`config.mk`:
```
export PLATFORM = asap7
export DESIGN_NAME = fetch_stage
export DESIGN_NICKNAME = d
export VERILOG_FILES = /design/src/rtl/fetch_stage.sv
export SDC_FILE = /design/constraint.sdc
export NUM_CORES = 1
export LEC_CHECK = 0
export ABC_AREA = 0
export BUFFER_PORTS_ARGS = -buffer_cell BUFx2_ASAP7_75t_R
export CORE_MARGIN = 2
export CORE_UTILIZATION = 40
export CORNER = BC
export CTS_CLUSTER_SIZE = 8
export DETAILED_ROUTE_END_ITERATION = 8
export SLEW_MARGIN = 20
export SYNTH_ARGS = -nofsm -noshare
export SYNTH_HDL_FRONTEND = slang
export SYNTH_SLANG_ARGS = --single-unit
```
`constraint.sdc`:
```
# times in ps, capacitances in fF
create_clock -name clk -period 310 [get_ports clk]
set_input_delay 31 -clock clk [delete_from_list [all_inputs] [get_ports clk]]
set_output_delay 31 -clock clk [all_outputs]
set_load 1 [all_outputs]
```
`src/rtl/fetch_stage.sv`:
```
// IF stage: owns the PC, issues imem reads, feeds IF/ID through a 1-entry skid.
// Optional FETCH_MISALIGN_CHECK_EN adds id_misaligned and halts on misaligned redirects.
module fetch_stage #(
  parameter logic [31:0] RESET_PC = 32'h0000_0000
) (
  input  logic        clk,
  input  logic        reset,
  output logic        imem_req,
  output logic [31:0] imem_addr,
  input  logic [31:0] imem_rdata,
  input  logic        stall,
  input  logic        redirect_valid,
  input  logic [31:0] redirect_pc,
  output logic        id_valid,
  output logic [31:0] id_instr,
  output logic [31:0] id_pc,
  output logic [31:0] id_pc_plus4
`ifdef FETCH_MISALIGN_CHECK_EN
  ,
  output logic        id_misaligned
`endif
);

  localparam logic [31:0] NOP = 32'h0000_0013;

  logic [31:0] fetch_pc;
  logic        inflight;
  logic [31:0] inflight_pc;
  logic        skid_valid;
  logic [31:0] skid_instr;
  logic [31:0] skid_pc;
  logic        halt;

  logic        src_valid;
  logic [31:0] src_instr;
  logic [31:0] src_pc;

`ifdef FETCH_MISALIGN_CHECK_EN
  logic        halted;
  logic        mis_pending;
  logic [31:0] mis_pc;
  logic        mis_target;
  logic        src_mis;

  assign mis_target = |redirect_pc[1:0];
  assign halt       = halted;
`else
  logic unused_low;

  assign unused_low = ^redirect_pc[1:0];
  assign halt       = 1'b0;
`endif

  assign imem_addr = fetch_pc;
  assign imem_req  = !reset && !redirect_valid && !skid_valid
                   && !(stall && inflight) && !halt;

  // Skid has priority: it always holds the older word.
  always_comb begin
    src_valid = 1'b0;
    src_instr = NOP;
    src_pc    = inflight_pc;
`ifdef FETCH_MISALIGN_CHECK_EN
    src_mis   = 1'b0;
`endif
    if (skid_valid) begin
      src_valid = 1'b1;
      src_instr = skid_instr;
      src_pc    = skid_pc;
    end else if (inflight) begin
      src_valid = 1'b1;
      src_instr = imem_rdata;
      src_pc    = inflight_pc;
    end
`ifdef FETCH_MISALIGN_CHECK_EN
    else if (mis_pending) begin
      src_valid = 1'b1;
      src_instr = NOP;
      src_pc    = mis_pc;
      src_mis   = 1'b1;
    end
`endif
  end

  always_ff @(posedge clk) begin
    if (reset) begin
      fetch_pc    <= RESET_PC;
      inflight    <= 1'b0;
      inflight_pc <= RESET_PC;
      skid_valid  <= 1'b0;
      skid_instr  <= NOP;
      skid_pc     <= 32'd0;
      id_valid    <= 1'b0;
      id_instr    <= NOP;
      id_pc       <= 32'd0;
      id_pc_plus4 <= 32'd4;
    end else if (redirect_valid) begin
      fetch_pc   <= {redirect_pc[31:2], 2'b00};
      inflight   <= 1'b0;
      skid_valid <= 1'b0;
      id_valid   <= 1'b0;
      id_instr   <= NOP;
    end else begin
      inflight <= imem_req;
      if (imem_req) begin
        fetch_pc    <= fetch_pc + 32'd4;
        inflight_pc <= fetch_pc;
      end
      if (!stall) begin
        skid_valid <= 1'b0;
        id_valid   <= src_valid;
        id_instr   <= src_instr;
        if (src_valid) begin
          id_pc       <= src_pc;
          id_pc_plus4 <= src_pc + 32'd4;
        end
      end else if (inflight) begin
        skid_valid <= 1'b1;
        skid_instr <= imem_rdata;
        skid_pc    <= inflight_pc;
      end
    end
  end

`ifdef FETCH_MISALIGN_CHECK_EN
  always_ff @(posedge clk) begin
    if (reset) begin
      halted        <= 1'b0;
      mis_pending   <= 1'b0;
      mis_pc        <= 32'd0;
      id_misaligned <= 1'b0;
    end else if (redirect_valid) begin
      halted        <= mis_target;
      mis_pending   <= mis_target;
      mis_pc        <= redirect_pc;
      id_misaligned <= 1'b0;
    end else if (!stall) begin
      id_misaligned <= src_mis;
      if (src_mis) mis_pending <= 1'b0;
    end
  end
`endif

endmodule
```
==> key figures, run 1 <==
Logic synthesis
  • Simple-Gate Fraction of Synth Area: 19.5%
  • Largest area contributor in the netlist: DFFHQNx1
  • Adder-cell share of the synthesized area: 0%
  • Synth Cell Area: roughly 160 um^2
  • Largest family of logic cells by synthesized area: compound AO/OA/AOI/OAI gates
  • Complex-gate fraction of the synthesized area: 27.3%
  • Syn Area/Cell: 0.125 um^2
  • Area contributors post-synth: DFFHQNx1, OA211x2, NAND2x1
  • Post-Synthesis Cells: 1266
  • Post-synthesis xor/xnor area fraction: 2.03%
  • FFs w/ async S/R, synth: 0%
  • Flop and latch count out of synthesis: 217
  • Synth Warn #: 1
  • Seq/Total Area, Yosys: approximately 40%
  • Yosys cell types: 37
  • Area share of the largest cell type after synthesis: between 40% and 50%
  • Top FF cell, synth: DFFHQNx1

Layout
  • P&R area growth vs syn: 16.9%
  • Commonest cells after routing, fill and taps aside: BUFx2, DFFHQNx1, INVx1, OA211x2, NAND2x1
  • Fillers: approximately 2000
  • Final Instance Count excl. Fillers: 1671
  • Share of cells above drive strength 1: a little under half
  • Most common cell after layout, fill and taps aside: BUFx2
  • Inserted Diodes: 0
  • Final net count: ~1600

Critical path
  • Critical Path AT: about 270 ps
  • R2R setup slack: about 25 ps
  • Crit Reg-Reg Startpoint: skid_valid
  • Crit start category: flip-flop
  • Required @ worst endpoint: 279 ps
  • R2r worst-path depth: 8
  • Reg-to-Reg End: id_pc_plus4[31]
  • Max FO, Critical Path: 41
  • Crit Path Class: flip-flop to primary output
  • Worst setup EP type: primary output

CTS
  • CTS tree: done
  • # clock sinks: ~220
  • TritonCTS Buffers: 31
  • H-Tree Depth: 1
  • Max Root-Sink Buffers: 3
  • Worst skew pair latency: between 70 and 80 ps
  • Reg clk slew, reported paths: 11 ps
  • Root buf cell: BUFx4

Min path
  • Worst min path class: primary input to flip-flop
  • Hold endpoint: skid_instr[20]
  • Worst hold stages: 4
  • Hold_sp: imem_rdata[20]

Pwr
  • Leak: 119 nW
  • Max VDD drop: 4.04 mV
  • Pwr per Cell Area: approximately 13000 nW/um^2
  • Total power: 2.32 mW

Global routing
  • Total GRT Usage: roughly 8%
  • Grt total ovfl: 0
  • Largest net degree at the start of global routing: 70
  • First-pass GRT wire length: between 5000 and 6000 um
  • Vias in the first global route: 10749

Routing
  • Drt drc: 0
  • Final ANT Viol Nets: 0
  • Initial drt markers: around 340
  • DR vias: 12217
  • DRT Wirelength: between 3000 and 4000 um
  • Vias per Instance: 7.31
  • Post-DR wirelength/cell: 2.39 um
  • Initial DRT Pass Iterations: 4

Placed design
  • DP Wirelength: 2780 um
  • Dpl cells: 1519
  • Post-Place Worst Slack: 6.78 ps
  • GPL Wtd Cong: 0.577
  • IO Port Bufs: 189

Floorplanning
  • Row count: between 70 and 80
  • Core area: 384 um^2
  • Ports: 198
  • Starting Density: 41.1%
  • Die Ht: 23.9 um
  • Area of the die: 569 um^2
  • Die width: 23.9 um

STA
  • Slew of the pin with the lowest slew margin: 136 ps
  • RSZ-0062 raised after global routing: no
  • Final-report max-slew violation count: 0
  • Final hold vios: 0
  • Fin crit period: 301 ps
  • Relative slew slack: between 50 and 60%
  • Final Cycle Share: between 90 and 100%
  • Total negative slack: 0 ps
  • Finish-stage setup viols: 0
  • Post-route clock skew: 5.45 ps
  • PnR worst setup slack: 8.96 ps
  • Max Freq: ~3300 MHz
  • Fin Hold WS: 5.31 ps

Job
  • # Max-Cap Violations: 0

Run status
  • Status: complete, no violations
-- metrics by stage --
step	area (um^2)	utilization [%]
6_report	184	48.0
5_1_grt	184	48.0
4_1_cts	183	47.7
3_5_place_dp	170	44.3
3_3_place_gp	170	44.3
2_1_floorplan	158	-
-- layout make-up --
cell class              count  area (um^2)  area share [%]
inverters                 206         9.14            4.95
multi-input cells         732         77.1            41.8
clock buffers              32         5.28            2.86
tie cells                   6        0.262           0.142
repair buffers            333         25.2            13.6
flip-flops and latches    217         63.3            34.3
clock inverters             1        0.102          0.0553
well taps                 144         4.20            2.28
-- cell usage after synthesis, types with 6 or more instances --
library cell / count
XNOR2x2: 16
AND3x1: 13
NOR2x1: 45
OR4x1: 22
AO32x1: 25
OR3x1: 26
DFFHQNx1: 217
INVx1: 205
OR5x1: 11
OAI21x1: 6
AO221x1: 34
OR2x2: 48
NAND2x1: 103
OA211x2: 167
BUFx2: 106
OA21x2: 55
NOR3x1: 10
AND2x2: 48
AOI21x1: 24
AO21x1: 57
-- what timing repair did --
item,4_1_cts,5_1_grt
resized for setup,8,0
endpoints found under the hold margin,104,17
setup buffers,1,0
endpoints found under the setup margin,1,0
hold buffers,101,17
-- worst max-delay path, cell delays in order, from the launching register on --
cell and delay [ps]:
DFFHQNx1 37, BUFx8 27, INVx6 16, AO21x1 20, OR3x1 28, INVx4 10
BUFx10 20, BUFx2 22
-- cells by family after synthesis --
| family | count (synthesis) |
|---|---|
| other cells | 1 |
| xor+xnor | 20 |
| flops | 217 |
| buf+inv | 316 |
| simple gates | 334 |
| compound gates | 378 |
-- power by group --
part	total, mW	internal, mW	switching, mW
logic	0.353	0.188	0.165
clock network	0.810	0.439	0.370
registers	1.16	1.12	0.0420
total	2.32	1.75	0.577
-- sequential cells by signal, indices dropped and copies added (netlist names), 30 cells and up --
register,flops
id_instr,32
id_pc,30
id_pc_plus4,30
imem_addr,30
inflight_pc,30
skid_instr,32
skid_pc,30
-- layer usage --
metal / global-route usage (%) / wire length (um)
M5: 2.22 / 178
M7: 0 / 0
M6: 0 / 0
M2: 20.7 / 1770
M4: 2.53 / 364
M3: 14.4 / 1680
-- worst max path at each step --
stage               slack (ps)  startpoint              end
floorplan                   51  skid_valid  id_pc_plus4[27]
global placement             7  skid_valid    imem_addr[22]
detailed placement           7  skid_valid    imem_addr[22]
CTS                          9  skid_valid         imem_req
global route               0.7  skid_valid         imem_req
finish                       9  skid_valid         imem_req
Note: power is estimated with default switching activity, not from simulation.
==> run 2, diff against run 1 <==
- BUFFER_PORTS_ARGS: -buffer_cell BUFx2_ASAP7_75t_R -> unset
- CORE_MARGIN: 2 -> unset
- DONT_BUFFER_PORTS: unset -> 1
- SLEW_MARGIN: 20 -> unset
==> run 2 against run 1 <==
Die area shrank 16%. Total power decreased by 0.55%. Via count is 0.93% lower. Cell area decreased by 3.2%. Core utilization fell by 2.3 points. Combinational power shrank 5.9%. Largest cell class unchanged.
==> key figures, run 2 (synthesis results as in run 1) <==
CTS
  • Worst skew pair latency: 78 ps
  • # clock sinks: ~220
  • H-Tree Depth: 1
  • Max Root-Sink Buffers: 3
  • CTS tree: done
  • Root buf cell: BUFx4
  • Reg clk slew, reported paths: 11 ps
  • TritonCTS Buffers: 31

Placed design
  • DP Wirelength: 2560 um
  • GPL Wtd Cong: 0.547
  • Post-Place Worst Slack: 23.1 ps
  • Placed Area: 157 um^2
  • IO Port Bufs: 0

STA
  • Finish-stage setup viols: 0
  • Final Cycle Share: 96.0%
  • RSZ-0062 raised after global routing: no
  • Final-report max-slew violation count: 0
  • PnR worst setup slack: 12.3 ps
  • Fin Hold WS: 5.49 ps
  • Fin crit period: 298 ps
  • Max Freq: 3360 MHz
  • Slew of the pin with the lowest slew margin: between 100 and 150 ps
  • Final hold vios: 0
  • Total negative slack: 0 ps
  • Post-route clock skew: 7.05 ps
  • Relative slew slack: 60.8%

Routing
  • DR vias: 12103
  • Initial drt markers: roughly 340
  • Post-DR wirelength/cell: approximately 2.5 um
  • Vias per Instance: between 7 and 8
  • Final ANT Viol Nets: 0
  • DRT Wirelength: 3900 um
  • Drt drc: 0
  • Initial DRT Pass Iterations: 4

Run status
  • Status: complete, no violations

Floorplanning
  • Area of the die: 478 um^2
  • Row count: 73
  • Ports: 198
  • Core area: 391 um^2
  • Die Ht: 21.9 um
  • Die width: 21.9 um
  • Starting Density: 40.4%

Layout
  • Most common cell after layout, fill and taps aside: BUFx2
  • P&R area growth vs syn: 13.2%
  • Commonest cells after routing, fill and taps aside: BUFx2, DFFHQNx1, INVx1, OA211x2, NAND2x1
  • Largest regs: id_instr x32, skid_instr x32
  • Share of cells above drive strength 1: 43.7%
  • Final net count: 1510
  • Final Cell Area: 179 um^2
  • Inserted Diodes: 0

Global routing
  • Grt total ovfl: 0
  • Vias in the first global route: 10779
  • Total GRT Usage: 9.44%
  • Largest net degree at the start of global routing: 57
  • First-pass GRT wire length: 5820 um

Pwr
  • Pwr per Cell Area: 12900 nW/um^2
  • Leak: 116 nW
  • Max VDD drop: 3.38 mV

Critical path
  • Worst setup EP type: flip-flop
  • Crit Path Class: flip-flop to flip-flop
  • Crit Reg-Reg Startpoint: imem_addr[6]
  • Crit start category: flip-flop
  • Required @ worst endpoint: 377 ps
  • Critical Path AT: 364 ps
  • R2r worst-path depth: 9
  • Reg-to-Reg End: imem_addr[25]
  • R2R setup slack: 12 ps
  • Max FO, Critical Path: 9

Min path
  • Worst min path class: primary input to flip-flop
  • Worst hold stages: 6
  • Hold endpoint: imem_addr[2]
  • Hold_sp: redirect_pc[2]

Job
  • # Max-Cap Violations: 0
[run 2: cell count changes in the layout (fill, tap and decap cells not counted)]
cell    change
BUFx10      -1
BUFx2      -85
BUFx3       -4
BUFx6f      +6
BUFx8       -1
INVx2       +1
[run 2: per-stage QoR]
stage,total power [mW],util [%],cells
after floorplan,1.43,-,1271
after global placement,1.45,40.2,1333
after detailed placement,1.46,40.2,1333
after CTS,2.32,45.6,1582
after global routing,2.38,45.7,1589
final,2.31,45.7,1589
[run 2: layout make-up]
| cell class | instances | area (um^2) |
|---|---|---|
| Tie cell | 6 | 0.262 |
| Timing Repair Buffer | 248 | 19.1 |
| Sequential cell | 217 | 63.3 |
| Fill cell | 1973 | 212 |
| Clock buffer | 32 | 5.28 |
| Multi-Input combinational cell | 732 | 77.1 |
| Tap cell | 146 | 4.26 |
| Clock inverter | 2 | 0.219 |
| Inverter | 206 | 9.08 |
[run 2: how the worst max path moves through the flow]
stage | end | start | cells past startpoint
floorplan | id_pc_plus4[27] | skid_valid | 8
global placement | id_pc_plus4[31] | skid_valid | 6
detailed placement | id_pc_plus4[31] | skid_valid | 6
CTS | imem_req | skid_valid | 5
global route | imem_req | skid_valid | 5
finish | imem_addr[25] | imem_addr[6] | 9
[run 2: power by group]
group	switching [mW]	leakage, nW	internal (mW)
combinational	0.160	76.0	0.172
clock	0.374	4.71	0.444
sequential	0.0424	35.2	1.12
total	0.576	116	1.74
[run 2: worst max-delay path, stage by stage (launching register included)]
cell      delay (ps)
DFFHQNx1          51
OR5x1             53
OR5x1             62
NOR2x1            26
AND3x1            25
AOI22x1           10
BUFx2             18
AOI21x1            7
BUFx2             16
BUFx2             12
[run 2: per-layer routing]
layer	wire (um)	track usage, %	up-vias
M7	0	0	-
M6	0	0	0
M5	131	2.24	0
M4	367	2.80	160
M3	1690	17.3	707
M2	1710	24.0	6596
M1	-	-	4640
[run 2: what timing repair did]
action | in CTS | in global routing
gates resized for setup | 0 | 2
setup buffers | 0 | 0
endpoints found under the hold margin | 109 | 7
setup endpoints to repair | 0 | 3
hold buffers | 215 | 7
==> run 3, diff against run 2 <==
- CORE_UTILIZATION: 40 -> 25
==> run 3 against run 2 <==
Clock power is 70% higher. Cell count is 2.5% higher. Via count is 2.2% higher. Die area is 54% higher. Critical path depth stayed put. Routed wire length is 13% higher. Register-to-register slack hardly changed. Setup slack worse by 1.0 ps. Core utilization is 16 points lower. Largest cell class unchanged. Largest power group is now the clock network.
==> key figures, run 3 (synthesis results as in run 1) <==
Routing
  • Initial DRT Pass Iterations: 4
  • Final ANT Viol Nets: 0
  • DRT Wirelength: 4410 um
  • Vias per Instance: ~7.6
  • Drt drc: 0
  • Post-DR wirelength/cell: ~2.7 um
  • Initial drt markers: 400
  • DR vias: 12373

Pwr
  • Pwr per Cell Area: 15700 nW/um^2
  • Reg power frac: around two fifths
  • P_int: between 2 and 2.5 mW
  • Max VDD drop: 6.09 mV
  • Total power: 2.89 mW
  • Clk network pwr share: between 40% and 50%
  • Combinational Power Share: 11.6%
  • Switching Power: 0.700 mW
  • Sw frac: 24.2%
  • Leak: 121 nW

Run status
  • Status: complete, no violations

Placed design
  • GPL Wtd Cong: 0.549
  • DP Wirelength: ~2900 um
  • IO Port Bufs: 0
  • Placed Area: 158 um^2

CTS
  • Postcts setup bufs: 0
  • CTS tree: done
  • Max Root-Sink Buffers: 3
  • Reg clk slew, reported paths: ~9.1 ps
  • H-Tree Depth: 1
  • # clock sinks: 217
  • TritonCTS Buffers: 31
  • Worst skew pair latency: a little under 80 ps
  • Root buf cell: BUFx8

Layout
  • Post-route core utilization: 29.6%
  • Final Cell Area: ~180 um^2
  • Share of cells above drive strength 1: 43.8%
  • Final net count: 1511
  • Commonest cells after routing, fill and taps aside: BUFx2, DFFHQNx1, INVx1, OA211x2, NAND2x1
  • Most common cell after layout, fill and taps aside: BUFx2
  • Largest regs: id_instr x32, skid_instr x32
  • Inserted Diodes: 0
  • P&R area growth vs syn: 16.8%

Global routing
  • GR peak layer: M2
  • GR Layer Usage M3: 12.7%
  • First-pass GRT wire length: 6440 um
  • Total GRT Usage: 6.96%
  • M4 GRT Util: 2.27%
  • Vias in the first global route: approximately 11000
  • Largest net degree at the start of global routing: 58
  • GRT M2 Usage: about 17%
  • Grt total ovfl: 0

Critical path
  • Max FO, Critical Path: 9
  • Crit path cell chain: OR5x1 > OR5x1 > NOR2x1 > AND3x1 > AOI22x1 > BUFx2 > AOI21x1 > BUFx2 > BUFx2
  • Max incr delay on CP: 62 ps
  • Crit start category: flip-flop
  • R2r worst-path depth: 9
  • Critical Path AT: 365 ps
  • Required @ worst endpoint: 376 ps
  • Most frequent CP cell: BUFx2
  • Crit Path Class: flip-flop to flip-flop
  • Crit-path slowest cell: OR5x1
  • Worst setup EP type: flip-flop

Floorplanning
  • Core area: about 620 um^2
  • Die width: 27.1 um
  • Die Ht: 27.1 um
  • Ports: 198
  • Row count: ~90
  • Area of the die: 736 um^2
  • Starting Density: 25.4%

STA
  • Finish-stage setup viols: 0
  • Post-route clock skew: around 8.9 ps
  • Slew of the pin with the lowest slew margin: between 150 and 200 ps
  • Max Freq: 3350 MHz
  • Final-report max-slew violation count: 0
  • Fin crit period: between 200 and 300 ps
  • Relative slew slack: between 40 and 50%
  • Final hold vios: 0
  • RSZ-0062 raised after global routing: no
  • Total negative slack: 0 ps
  • Fin Hold WS: 5.12 ps
  • Final Cycle Share: 96.4%

Min path
  • Worst min path class: primary input to flip-flop
  • Worst hold stages: 6

Job
  • # Max-Cap Violations: 0
[run 3: worst max-delay path, delay by kind of cell, from the launching register on]
family	cells	cell delay, ps
flops	1	52
buf+inv	3	46
compound gates	2	17
simple gates	4	167
[run 3: through the flow]
step           setup WS [ps]  std cells
2_1_floorplan           50.6       1271
3_3_place_gp            24.5       1369
3_5_place_dp            24.0       1369
4_1_cts                0.361       1628
5_1_grt                 4.02       1628
6_report                11.3       1628
[run 3: power by group through the flow]
stage                     combinational (mW)  sequential, mW  clock (mW)
final                                  0.334            1.17        1.39
after global routing                   0.351            1.17        1.45
after CTS                              0.334            1.17        1.41
after detailed placement               0.267            1.19           0
after global placement                 0.265            1.19           0
after floorplan                        0.255            1.18           0
[run 3: layout make-up]
type | count | area [um^2]
inverter | 206 | 9.08
multi-input combinational | 732 | 77.1
fill | 2719 | 438
clock inverter | 2 | 0.539
timing repair buffer | 249 | 19.1
sequential | 217 | 63.3
tap | 184 | 5.37
tie | 6 | 0.262
clock buffer | 32 | 9.58
[run 3: layer usage]
metal / vias up / wire (um) / part of all wire (%)
M1: 4642 / - / -
M2: 6651 / 1840 / 42
M3: 892 / 1880 / 43
M4: 188 / 479 / 11
M5: 0 / 213 / 4.8
M6: 0 / 0 / 0
M7: - / 0 / 0
[run 3: final timing paths]
kind,slack (ps),endpoint,start
worst min-delay path,5,imem_addr[25],redirect_pc[25]
worst max-delay path,11,imem_addr[25],imem_addr[3]
worst min register to register,42,id_pc[22],id_pc[22]
worst max register to register,11,imem_addr[25],imem_addr[3]
[run 3: repair_timing]
action	CTS	global route
gates resized for setup	0	2
hold buffers	225	0
endpoints found under the setup margin	0	5
endpoints found under the hold margin	108	0
